File: src/rtl/shift_seq_ctrl.sv
// rtl/shift_seq_ctrl.sv - two-requester round-robin arbiter with MSB-first serializer
// Optional even-parity trailer bit when SHIFT_SEQ_CTRL_PARITY_EN is defined.
module shift_seq_ctrl #(
    parameter int WIDTH = 4
) (
    input  logic             clk,
    input  logic             rst_n,
    input  logic [1:0]       req,
    input  logic [WIDTH-1:0] din0,
    input  logic [WIDTH-1:0] din1,
    output logic [1:0]       gnt,
    output logic             busy,
    output logic             sout,
    output logic             sout_vld,
    output logic             done,
    output logic             done_id
);

    localparam int CW = $clog2(WIDTH + 1);

`ifdef SHIFT_SEQ_CTRL_PARITY_EN
    typedef enum logic [1:0] {S_IDLE, S_SHIFT, S_PAR, S_DONE} state_t;
`else
    typedef enum logic [1:0] {S_IDLE, S_SHIFT, S_DONE} state_t;
`endif

    state_t           r_state;
    logic [WIDTH-1:0] r_shreg;
    logic [CW-1:0]    r_cnt;
    logic [1:0]       r_gnt;
    logic             r_id;
    logic             r_last;
`ifdef SHIFT_SEQ_CTRL_PARITY_EN
    logic             r_par;
`endif

    logic             w_win;
    logic [WIDTH-1:0] w_din;

    // On contention the requester that was not granted last wins.
    assign w_win = (req == 2'b11) ? ~r_last : req[1];
    assign w_din = w_win ? din1 : din0;

    always_ff @(posedge clk) begin
        if (!rst_n) begin
            r_state <= S_IDLE;
            r_shreg <= '0;
            r_cnt   <= '0;
            r_gnt   <= 2'b00;
            r_id    <= 1'b0;
            r_last  <= 1'b1;
`ifdef SHIFT_SEQ_CTRL_PARITY_EN
            r_par   <= 1'b0;
`endif
        end else begin
            r_gnt <= 2'b00;
            case (r_state)
                S_IDLE: begin
                    if (req != 2'b00) begin
                        r_shreg <= w_din;
                        r_cnt   <= '0;
                        r_id    <= w_win;
                        r_last  <= w_win;
                        r_gnt   <= w_win ? 2'b10 : 2'b01;
`ifdef SHIFT_SEQ_CTRL_PARITY_EN
                        r_par   <= ^w_din;
`endif
                        r_state <= S_SHIFT;
                    end
                end
                S_SHIFT: begin
                    r_shreg <= {r_shreg[WIDTH-2:0], 1'b0};
                    r_cnt   <= r_cnt + CW'(1);
                    if (r_cnt == CW'(WIDTH - 1)) begin
`ifdef SHIFT_SEQ_CTRL_PARITY_EN
                        r_state <= S_PAR;
`else
                        r_state <= S_DONE;
`endif
                    end
                end
`ifdef SHIFT_SEQ_CTRL_PARITY_EN
                S_PAR:   r_state <= S_DONE;
`endif
                S_DONE:  r_state <= S_IDLE;
                default: r_state <= S_IDLE;
            endcase
        end
    end

    assign gnt     = r_gnt;
    assign busy    = (r_state != S_IDLE);
    assign done    = (r_state == S_DONE);
    assign done_id = r_id;

`ifdef SHIFT_SEQ_CTRL_PARITY_EN
    assign sout_vld = (r_state == S_SHIFT) || (r_state == S_PAR);
    assign sout     = (r_state == S_SHIFT) ? r_shreg[WIDTH-1] :
                      (r_state == S_PAR)   ? r_par : 1'b0;
`else
    assign sout_vld = (r_state == S_SHIFT);
    assign sout     = (r_state == S_SHIFT) ? r_shreg[WIDTH-1] : 1'b0;
`endif

endmodule

File: config.mk
export PLATFORM = asap7
export DESIGN_NAME = shift_seq_ctrl
export DESIGN_NICKNAME = d
export VERILOG_FILES = /design/src/rtl/shift_seq_ctrl.sv
export SDC_FILE = /design/constraint.sdc
export NUM_CORES = 1
export LEC_CHECK = 0
export ABC_CLOCK_PERIOD_IN_PS = 288
export BUFFER_PORTS_ARGS = -buffer_cell BUFx2_ASAP7_75t_R
export CORE_MARGIN = 1.5
export CORE_UTILIZATION = 46
export CORNER = WC
export CTS_CLUSTER_SIZE = 16
export DETAILED_ROUTE_END_ITERATION = 7
export PLACE_DENSITY = 0.74
export RECOVER_POWER = 100
export SETUP_SLACK_MARGIN = 20.0
export SYNTH_ARGS = -nofsm -noshare
export SYNTH_HDL_FRONTEND = slang
export SYNTH_SLANG_ARGS = --single-unit
File: constraint.sdc
# times in ps, capacitances in fF
create_clock -name clk -period 288 [get_ports clk]
set_input_delay 14.4 -clock clk [delete_from_list [all_inputs] [get_ports clk]]
set_output_delay 14.4 -clock clk [all_outputs]
set_load 2 [all_outputs]
=== Word-level counts from Yosys, hierarchy flattened ===
Cells that the tools add are included.

* Logic and storage cells: 33
* Input bits: 12
* Output and inout port bits: 7
* Register bits after elaboration: 13

* Bitwise operators: 1
* Equal/unequal tests: 6
* Multiplexer cells: 11
* Reductions and logical operators: 8
* Add/subtract/negate cells: 1

{| class="wikitable"
|+ Operator list
! kind !! number
|-
| $mux 4 || 2
|-
| $pmux 4 s2 || 1
|-
| $mux 2 || 3
|-
| $pmux 3 s2 || 1
|-
| $reduce_and 2->1 || 3
|-
| $reduce_bool 2->1 || 3
|-
| $eq 2x2->1 const B || 2
|-
| $pmux 2 s2 || 1
|-
| $add 3x1->3 const B || 1
|-
| $eq 3x2->1 const B || 1
|-
| $mux 3 || 1
|-
| $reduce_and 3->1 || 1
|-
| $eq 2x1->1 const B || 1
|-
| $logic_not 2->1 || 1
|-
| $mux 1 || 2
|-
| $ne 2x1->1 const B || 1
|-
| $ne 2x2->1 const B || 1
|-
| $not 1->1 || 1
|}

=== Longest topological paths before layout ===
Gate-level depths: netlist of the first run.

* Depth in word-level cells: 5
* Depth in mapped cells: 5
* Gate-level depth less buffers: 5

=== Least setup slack after synthesis of the first run ===
OpenSTA, ideal clock, no wires.

* Kind: register -> register
* From: register r_state[1]
* To: register r_cnt[2]
* Setup time: 28.3 ps
* Required time: 259.7 ps
* Data arrival time: 287.6 ps
* Cell stages (with the launch flop): 5
* Slack: -27.9 ps
* Period minus slack after synthesis: 315.9 ps
* Path buffers: 0
* Path through: DFFHQNx1 -> OA211x2 -> INVx1 -> OA211x2 -> OA21x2

* Cells in the longest elaborated chain, start to end: 3
* Elaborated cells between the ends (all ways): 6
* Those cells by class: eq/ne: 2; mux: 1; reduce/logical: 3

{| class="wikitable"
|+ RTL lines
! element !! RTL line !! RTL
|-
| from (decl) || 27 || <nowiki>state_t r_state;</nowiki>
|-
| from (signal assigned) || 46 || <nowiki>r_state <= S_IDLE;</nowiki>
|-
| from (signal assigned) || 68 || <nowiki>r_state <= S_SHIFT;</nowiki>
|-
| from (signal assigned) || 78 || <nowiki>r_state <= S_DONE;</nowiki>
|-
| $eq 2x1->1 or $logic_not 2->1 (tied branches) || 57 || <nowiki>case (r_state)</nowiki>
|-
| $reduce_bool 2->1 (no source line) or $ne 2x2->1 (tied branches) || -- ||
|-
| $reduce_and 2->1 (no source line) || -- ||
|-
| to (signal assigned) || 73 || <nowiki>r_cnt <= r_cnt + CW'(1);</nowiki>
|-
| to (decl) || 29 || <nowiki>logic [CW-1:0] r_cnt;</nowiki>
|}

Several ways; a longest one is shown, not always the timed one.
A chain may end at the register's enable or synchronous reset.

=== Final worst setup path of the first run ===
Ends and elaborated chain as after synthesis.

==> results of run 1 <==
[layout by cell type (no fill, tap or decap), types with 4 or more instances in the layout]
master	n
OA211x2	7
BUFx3	10
AO21x1	5
DFFHQNx1	13
INVx1	7
OA21x2	4
BUFx2	26
[power breakdown]
| group | internal, W | total, W | switching (W) |
|---|---|---|---|
| sequential | 0.0000457 | 0.0000482 | 0.00000241 |
| clock | 0.0000110 | 0.0000248 | 0.0000139 |
| combinational | 0.0000140 | 0.0000250 | 0.0000109 |
| total | 0.0000707 | 0.0000980 | 0.0000271 |
[layer usage]
metal | up-vias | wire, um
M5 | 0 | 9
M7 | - | 0
M4 | 16 | 27
M2 | 401 | 69
M6 | 0 | 0
M1 | 319 | -
M3 | 53 | 96
[flip-flops by register name (all words and copies together), names as in the netlist]
signal   cells
gnt          2
r_state      2
r_cnt        3
r_shreg      4
r_last       1
done_id      1
[cells by family after synthesis]
kind of cell    Yosys count  synth area share (%)
buf+inv                  14                  8.11
flops                    13                  40.6
xor+xnor                  1                  1.72
simple gates             15                  15.4
compound gates           28                  34.2
[worst max-delay path, cell delays in order, from the launching register on]
cell and delay (ps):
DFFHQNx1 89, BUFx3 41, OA211x2 63, INVx2 17
OA211x2 39, OA21x2 31
[path summary, 6_finish.rpt]
check | start | to | slack [ps] | depth (start not counted)
setup / recovery | r_state[1]$_SDFFE_PN0P_ | r_cnt[2]$_SDFFE_PN0P_ | -10 | 5
hold / removal | din0[2] | r_shreg[2]$_SDFFE_PN0P_ | 10 | 3
hold reg to reg | r_cnt[2]$_SDFFE_PN0P_ | r_state[1]$_SDFFE_PN0P_ | 101 | 1
setup reg to reg | r_state[1]$_SDFFE_PN0P_ | r_cnt[2]$_SDFFE_PN0P_ | -10 | 5
[through the flow]
stage / cells / utilization [%]
global route: 138 / 68.4
CTS: 135 / 66.6
floorplan: 71 / -
global placement: 125 / 61.4
detailed placement: 125 / 61.4
finish: 138 / 68.4
[cell type report]
class,instances,share of cell area [%]
inverter,11,4.18
sequential,13,28.6
multi-input combinational,44,37.1
timing repair buffer,34,20.9
clock buffer,4,2.20
tap,32,7.04
[repair_timing]
| action | 4_1_cts | 5_1_grt |
|---|---|---|
| setup endpoints to repair | 11 | 14 |
| hold buffers | 0 | 3 |
| hold endpoints to repair | 0 | 2 |
| pin swaps | 3 | 3 |
| resized for setup | 11 | 3 |
| setup buffers | 6 | 0 |
==> reports/metrics.cfg, run 1 <==
[floorplan]
core_area_um2 = 19.4
die_h_um = 7.51
rows = 16
initial_core_util_pct = 48.3
die_area_um2 = 56.4
io_pins = 19
die_x_um = 7.51

[timing]
setup_viol = 6
fmax_mhz = 3350
min_period_over_period_pct = 104
worst_slew_pin_slew_ps = 91.6
hold_viol_final = 0
fin_crit_ps = 298
drv_slew = 0
clock_skew_ps = 4.07
worst_hold_slack_ps = 9.86
slew_headroom_pct = 71.4
rsz0062_at_grt = true
setup_tns_ps = -36.6
setup_ws_ps = -10.5

[clock_tree]
insertion_delay_ps = 62
cts_made_buffers = 3
cts.reportedPaths.clkPinSlew_ps = 37
cts.sinks = 13
cts_max_level = 1
cts_tree = built
clockRootBuffer = BUFx2
clk_path_buf_depth = 2

[final_layout]
nets = 119
n_fill_cell = 110
register_area_um2 = 3.79
n_antenna_cell = 0
multi_input_area_um2 = 4.91
fin_area_um2 = 13.3
area_growth_pct = 41.8
layout-drive-gt1-share_pct = 57.5

[job]
maxCapViolations = 0

[power_and_ir_drop]
irDropWorstVdd_mv = 2.59
p_per_area_nw_per_um2 = 7390
p_leak_nw = 170
report.power.total_w = 0.0000980

[global_route]
top_usage_layer = M3
grt_use_m2_pct = 7.50
grt_pass1_vias = 735
grt_overflow = 0
grt_usage_pct = 4.46
grt_use_m3_pct = 8.49
grt_use_m4_pct = 3.77
grt_max_degree = 14
grt_pass1_wl_um = 314

[routing]
wl_per_cell_um = 1.47
dr.first_iter.drc_count = 23
wl_um = 203
drc = 0
dr.pass1.iters = 2
vias = 789
ant_nets = 0
avgViaCountPerCell = 5.72

[yosys]
ys_ff_latch = 13
synth_top_area_cell = DFFHQNx1
yosysMostFrequentCell = DFFHQNx1
synthFlopType = DFFHQNx1
yosysTopAreaCellShare_pct = 40.6
netlist_top_cells_count = DFFHQNx1, INVx1, OA211x2
synth_cells = 71
synth_warnings = 1
syn_area_um2 = 9.35
async_flop_share_pct = 0
synth_area_per_cell_um2 = 0.132
synthTopCellsByArea = DFFHQNx1, OA211x2, AO21x1
synth_nets = 83
seq_area_frac_synth_pct = 40.6
synth_cell_types = 23

[status]
outcome = complete, but fails checks
violations = setup timing

[critical_path]
worstPathArrival_ps = 343
start_kind = register
crit_fanout = 4
crit_type = reg2reg
endpoint_kind = register
cp.required_ps = 332

[placed_design]
dpl.hpwl_um = 147
pre_cts_ws_ps = -2.99
place_area_um2 = 11.9
portBuffers = 18
routabilityCongestion = 0.519

[worst_hold_path]
hp-class = in2reg

Power figures use the tool's default switching activity.
==> run 2: changes to the inputs <==
--- a/config.mk
+++ b/config.mk
@@ -7,6 +7,7 @@
 export LEC_CHECK = 0
 export ABC_CLOCK_PERIOD_IN_PS = 288
 export BUFFER_PORTS_ARGS = -buffer_cell BUFx2_ASAP7_75t_R
+export CORE_ASPECT_RATIO = 1.25
 export CORE_MARGIN = 1.5
 export CORE_UTILIZATION = 46
 export CORNER = WC
@@ -15,6 +16,7 @@
 export PLACE_DENSITY = 0.74
 export RECOVER_POWER = 100
 export SETUP_SLACK_MARGIN = 20.0
+export SLEW_MARGIN = 30
 export SYNTH_ARGS = -nofsm -noshare
 export SYNTH_HDL_FRONTEND = slang
 export SYNTH_SLANG_ARGS = --single-unit
==> run 2 against run 1 <==
  * The run still ends with setup timing unresolved
  * Combinational power down 6%
  * Sequential power about the same
  * Die area increased by 0.30%
  * Wire length is 11% lower
  * Register-to-register slack worse by 2 ps
  * Utilization shrank 0.055 points
  * Non-clock buffer count down 3
  * Clock power decreased by 2%
  * Fmax fell by 1.3%
  * Critical path type is now reg2out
==> reports/metrics.cfg, run 2 (synthesis gave the netlist of run 1 again) <==
[status]
outcome = complete, but fails checks
violations = setup timing

[critical_path]
crit_fanout = 3  ; -1
start_kind = register
crit_type = reg2out
worstRegToRegCells = 5  ; unchanged
worstPathArrival_ps = 288  ; -55 ps
endpoint_kind = output port
cp.required_ps = 274  ; -59 ps

[power_and_ir_drop]
seq_power_share_pct = 50.1  ; +0.9 points
p_sw_share_pct = 27.1  ; -0.61 points
irDropWorstVdd_mv = 2.58  ; -0.34%
pwr-share-comb_pct = 24.5  ; -1.0 points
p_int_w = 0.0000697  ; -1.4%
p_clk_share_pct = 25.4  ; about the same
p_per_area_nw_per_um2 = 7210  ; -2.4%
p_leak_nw = 175  ; +2.8%
p_sw_w = 0.0000259  ; -4.4%

[timing]
rsz0062_at_grt = true
setup_ws_ps = -14.4  ; -3.93 ps
setup_viol = 4  ; -2
fin_crit_ps = 302  ; +3.93 ps
clock_skew_ps = 4.14  ; +0.0685 ps
min_period_over_period_pct = 105  ; +1.4 points
drv_slew = 0  ; unchanged
fmax_mhz = 3310  ; -1.3%
worst_slew_pin_slew_ps = 84.0  ; -7.59 ps
slew_headroom_pct = 73.7  ; +2.4 points
setup_tns_ps = -43.8  ; -7.19 ps
hold_viol_final = 0  ; unchanged

[placed_design]
pre_cts_ws_ps = 1.64  ; +4.63 ps
dpl.hpwl_um = 140  ; -4.8%
place_area_um2 = 12.0  ; +0.98%
routabilityCongestion = 0.509  ; -1.9%
portBuffers = 18  ; unchanged
placed_cells = 129  ; +3.2%

[global_route]
grt_use_m4_pct = 2.27  ; -1.5 points
grt_usage_pct = 4.14  ; -0.33 points
grt_max_degree = 14  ; unchanged
grt_pass1_wl_um = 309  ; -1.6%
grt_use_m2_pct = 7.39  ; -0.11 points
grt_pass1_vias = 735  ; unchanged
grt_use_m3_pct = 8.83  ; +0.34 points
grt_overflow = 0  ; unchanged
top_usage_layer = M3

[routing]
vias = 731  ; -7.4%
route.m3.wl_um = 94  ; -2.1%
avgViaCountPerCell = 5.26  ; -8.0%
dr.first_iter.drc_count = 4  ; -83%
wl_m2_um = 66  ; -4.3%
ant_nets = 0  ; unchanged
m4_length_um = 14  ; -48%
wl_per_cell_um = 1.30  ; -11%
wl_um = 181  ; -11%
dr.pass1.iters = 2  ; unchanged
drc = 0  ; unchanged

[clock_tree]
cts.sinks = 13  ; unchanged
cts_tree = built
insertion_delay_ps = 61  ; about the same
clockRootBuffer = BUFx2
cts_made_buffers = 3  ; unchanged
clk_path_buf_depth = 2  ; unchanged
cts.reportedPaths.clkPinSlew_ps = 37  ; about the same
cts_max_level = 1  ; unchanged

[final_layout]
fin_area_um2 = 13.3  ; +0.22%
final_cell_mix = BUFx2, DFFHQNx1, BUFx3, INVx1, OA211x2
reg_top3 = r_shreg x4, r_cnt x3
layout-drive-gt1-share_pct = 56.3  ; -1.2 points
n_antenna_cell = 0  ; unchanged
nets = 116  ; -2.5%
largest_register_ffs = 4  ; unchanged
largest-register = r_shreg
n_fill_cell = 119  ; +8.2%
area_growth_pct = 42.1
final_cells = 139  ; +0.72%
layout.cells.most_common = BUFx2

[floorplan]
core_area_um2 = 19.4  ; +0.30%
rows = 18  ; +2
die_h_um = 8.04  ; +7.1%
initial_core_util_pct = 48.1  ; -0.15 points
io_pins = 19  ; unchanged
die_area_um2 = 56.5  ; +0.30%
die_x_um = 7.03  ; -6.3%

[job]
maxCapViolations = 0  ; unchanged

[worst_hold_path]
hp-class = in2reg
worstHoldPathCells = 2  ; -1

run 2: cell count changes in the layout (fill, tap and decap cells not counted):
cell and delta:
BUFx2 -4, BUFx6f +3, BUFx3 -2, AND2x2 +1, AND2x4 -1
run 2: per-stage QoR:
step / util, % / power, W / hold slack, ps
3_3_place_gp: 61.9 / 0.0000704 / 72.9
4_1_cts: 67.8 / 0.0000962 / 3.29
3_5_place_dp: 61.9 / 0.0000706 / 73.9
5_1_grt: 68.4 / 0.0000983 / 1.12
2_1_floorplan: - / 0.0000647 / 40.1
6_report: 68.4 / 0.0000958 / 1.08
run 2: worst paths after layout:
path	endpoint	slack [ps]	start
min reg2reg	r_state[1]$_SDFFE_PN0P_	103	r_cnt[2]$_SDFFE_PN0P_
max reg2reg	r_cnt[1]$_SDFFE_PN0P_	-13	r_state[1]$_SDFFE_PN0P_
min	gnt[1]$_SDFF_PN0_	1	rst_n
max	busy	-14	r_state[1]$_SDFFE_PN0P_
run 2: final cells by class:
class / instances / area (um^2) / area share [%]
flip-flops and latches: 13 / 3.79 / 28.5
well taps: 36 / 1.05 / 7.90
inverters: 11 / 0.554 / 4.17
multi-input cells: 44 / 4.86 / 36.6
repair buffers: 31 / 2.74 / 20.6
clock buffers: 4 / 0.292 / 2.20
run 2: power by group through the flow:
stage	logic (W)	clock network [W]	registers, W
after floorplan	0.0000149	0	0.0000498
final	0.0000235	0.0000243	0.0000480
after global placement	0.0000207	0	0.0000496
after CTS	0.0000239	0.0000242	0.0000481
after detailed placement	0.0000209	0	0.0000497
after global routing	0.0000247	0.0000255	0.0000481
run 2: critical path, cell delays in order (launching register included):
cell	delay [ps]
DFFHQNx1	96
BUFx3	43
BUFx6f	27
AND2x4	28
INVx2	11
BUFx6f	22
run 2: what timing repair did:
item / in CTS / in global routing
gates resized for setup: 17 / 4
pin swaps: 1 / 4
setup buffers: 4 / 2
setup endpoints to repair: 9 / 15
hold buffers: 0 / 0
run 2: metal layers:
metal / vias to the layer above / share of wire [%]
M7: - / 0
M4: 14 / 7.7
M2: 371 / 36
M3: 33 / 52
M6: 0 / 0
M1: 313 / -
M5: 0 / 3.3
==> run 3: changes to the inputs <==
--- a/config.mk
+++ b/config.mk
@@ -7,13 +7,15 @@
 export LEC_CHECK = 0
 export ABC_CLOCK_PERIOD_IN_PS = 288
 export BUFFER_PORTS_ARGS = -buffer_cell BUFx2_ASAP7_75t_R
+export CELL_PAD_IN_SITES_DETAIL_PLACEMENT = 2
+export CELL_PAD_IN_SITES_GLOBAL_PLACEMENT = 2
 export CORE_ASPECT_RATIO = 1.25
 export CORE_MARGIN = 1.5
-export CORE_UTILIZATION = 46
+export CORE_UTILIZATION = 29
 export CORNER = WC
 export CTS_CLUSTER_SIZE = 16
 export DETAILED_ROUTE_END_ITERATION = 7
-export PLACE_DENSITY = 0.74
+export PLACE_DENSITY_LB_ADDON = 0.1
 export RECOVER_POWER = 100
 export SETUP_SLACK_MARGIN = 20.0
 export SLEW_MARGIN = 30
==> run 3 against run 2 <==
  * The run still ends with setup timing unresolved
  * Cell count up 7.2%
  * Combinational power is essentially flat
  * Sequential share of layout area fell by 0.37 points
  * Largest cell class unchanged
==> reports/metrics.cfg, run 3 (synthesis gave the netlist of run 1 again) <==
[status]
outcome = complete, but fails checks
violations = setup timing

[global_route]
grt_pass1_vias = 824  ; +12%
grt_max_degree = 14  ; unchanged
grt_overflow = 0  ; unchanged
grt_usage_pct = 3.92  ; -0.22 points
grt_pass1_wl_um = 380  ; +23%

[final_layout]
largest-register = r_shreg
final_util_pct = 43.2  ; -25 points
layout.cells.most_common = BUFx2
final_cell_mix = BUFx2, DFFHQNx1, INVx1, OA211x2, BUFx3
area_growth_pct = 44.0
layout-drive-gt1-share_pct = 56.3  ; unchanged
reg_top3 = r_shreg x4, r_cnt x3
nets = 116  ; unchanged
largest_register_ffs = 4  ; unchanged
n_antenna_cell = 0  ; unchanged
fin_area_um2 = 13.5  ; +1.3%
final_cells = 149  ; +7.2%
n_fill_cell = 212  ; +78%

[timing]
worst_slew_pin_slew_ps = 94.0  ; +10.0 ps
fin_crit_ps = 303  ; +0.785 ps
setup_ws_ps = -15.2  ; -0.785 ps
rsz0062_at_grt = true
hold_viol_final = 0  ; unchanged
drv_slew = 0  ; unchanged
slew_headroom_pct = 70.6  ; -3.1 points
setup_viol = 11  ; +7
fmax_mhz = 3300  ; -0.26%
worst_hold_slack_ps = 2.73  ; +1.65 ps
min_period_over_period_pct = 105  ; +0.27 points
clock_skew_ps = 5.13  ; +0.993 ps

[clock_tree]
cts_made_buffers = 3  ; unchanged
cts.sinks = 13  ; unchanged
clk_path_buf_depth = 2  ; unchanged
cts_tree = built
insertion_delay_ps = 62  ; about the same
clockRootBuffer = BUFx2
cts_max_level = 1  ; unchanged
cts.reportedPaths.clkPinSlew_ps = 39  ; +2 ps

[placed_design]
dpl.hpwl_um = 178  ; +27%
place_area_um2 = 12.2  ; +1.8%
portBuffers = 18  ; unchanged
placed_cells = 138  ; +7.0%
pre_cts_ws_ps = 0.294  ; -1.34 ps
routabilityCongestion = 0.479  ; -5.9%

[power_and_ir_drop]
irDropWorstVdd_mv = 2.73  ; +6.1%
p_leak_nw = 168  ; -4.1%
p_per_area_nw_per_um2 = 7160  ; -0.73%

[routing]
ant_nets = 0  ; unchanged
drc = 0  ; unchanged
wl_per_cell_um = 1.44  ; +11%
dr.first_iter.drc_count = 13  ; +9
dr.pass1.iters = 2  ; unchanged
vias = 761  ; +4.1%
wl_um = 215  ; +19%
avgViaCountPerCell = 5.11  ; -2.9%

[critical_path]
cp_slowest_cell = DFFHQNx1
worstPathArrival_ps = 350  ; +62 ps
crit_type = reg2reg
crit_fanout = 4  ; +1
crit_buf_inv = 2  ; -2
worstPathCellList = BUFx3, OA211x2, INVx2, OA211x2, OA21x2
cp.required_ps = 335  ; +61 ps
endpoint_kind = register
slowest_delay_ps = 94  ; about the same
start_kind = register
cp_top_family = compound AO/OA/AOI/OAI gates
crit_top_cell = OA211x2

[floorplan]
core_area_um2 = 31.2  ; +61%
die_h_um = 9.35  ; +16%
initial_core_util_pct = 30.0  ; -18 points
die_x_um = 8.08  ; +15%
rows = 23  ; +5
io_pins = 19  ; unchanged
die_area_um2 = 75.5  ; +34%

[job]
maxCapViolations = 0  ; unchanged

[worst_hold_path]
hp-class = in2reg

[run 3: metal layers]
layer | track usage (%) | routed length (um)
M7 | 0 | 0
M6 | 0 | 0
M5 | 1.48 | 5
M4 | 2.46 | 20
M3 | 7.85 | 104
M2 | 7.34 | 84
[run 3: cell type report]
cell class | count | area, um^2 | area share [%]
Sequential cell | 13 | 3.79 | 28.2
Inverter | 11 | 0.554 | 4.12
Clock buffer | 4 | 0.292 | 2.17
Timing Repair Buffer | 31 | 2.51 | 18.6
Tap cell | 46 | 1.34 | 9.97
Multi-Input combinational cell | 44 | 4.97 | 36.9
[run 3: report_power, final]
part	leakage, nW	internal (W)	switching, W
Sequential	35.7	0.0000457	0.00000231
Clock	3.77	0.0000110	0.0000137
Combinational	129	0.0000128	0.0000107
[run 3: timing repair]
item,in CTS,in global routing
setup buffers,7,0
hold buffers,0,0
endpoints found under the hold margin,0,0
pin swaps,4,1
gates resized for setup,11,2
setup endpoints to repair,11,16
[run 3: worst paths after layout]
| path | start | endpoint | slack (ps) | cells after the start |
|---|---|---|---|---|
| setup / recovery | r_state[1]$_SDFFE_PN0P_ | r_cnt[2]$_SDFFE_PN0P_ | -15 | 5 |
| hold / removal | rst_n | r_cnt[1]$_SDFFE_PN0P_ | 3 | 2 |
| setup reg to reg | r_state[1]$_SDFFE_PN0P_ | r_cnt[2]$_SDFFE_PN0P_ | -15 | 5 |
| hold reg to reg | r_cnt[2]$_SDFFE_PN0P_ | r_state[1]$_SDFFE_PN0P_ | 105 | 1 |
[run 3: worst reg2reg max path: stages (launching register included)]
cell,delay (ps)
DFFHQNx1,94
BUFx3,38
OA211x2,64
INVx2,20
OA211x2,41
OA21x2,32
[run 3: stage by stage]
stage / power (W) / setup TNS, ps
2_1_floorplan: 0.0000647 / -57.7
3_3_place_gp: 0.0000705 / 0
3_5_place_dp: 0.0000708 / 0
4_1_cts: 0.0000967 / -95.2
5_1_grt: 0.0000999 / -224
6_report: 0.0000963 / -77.5
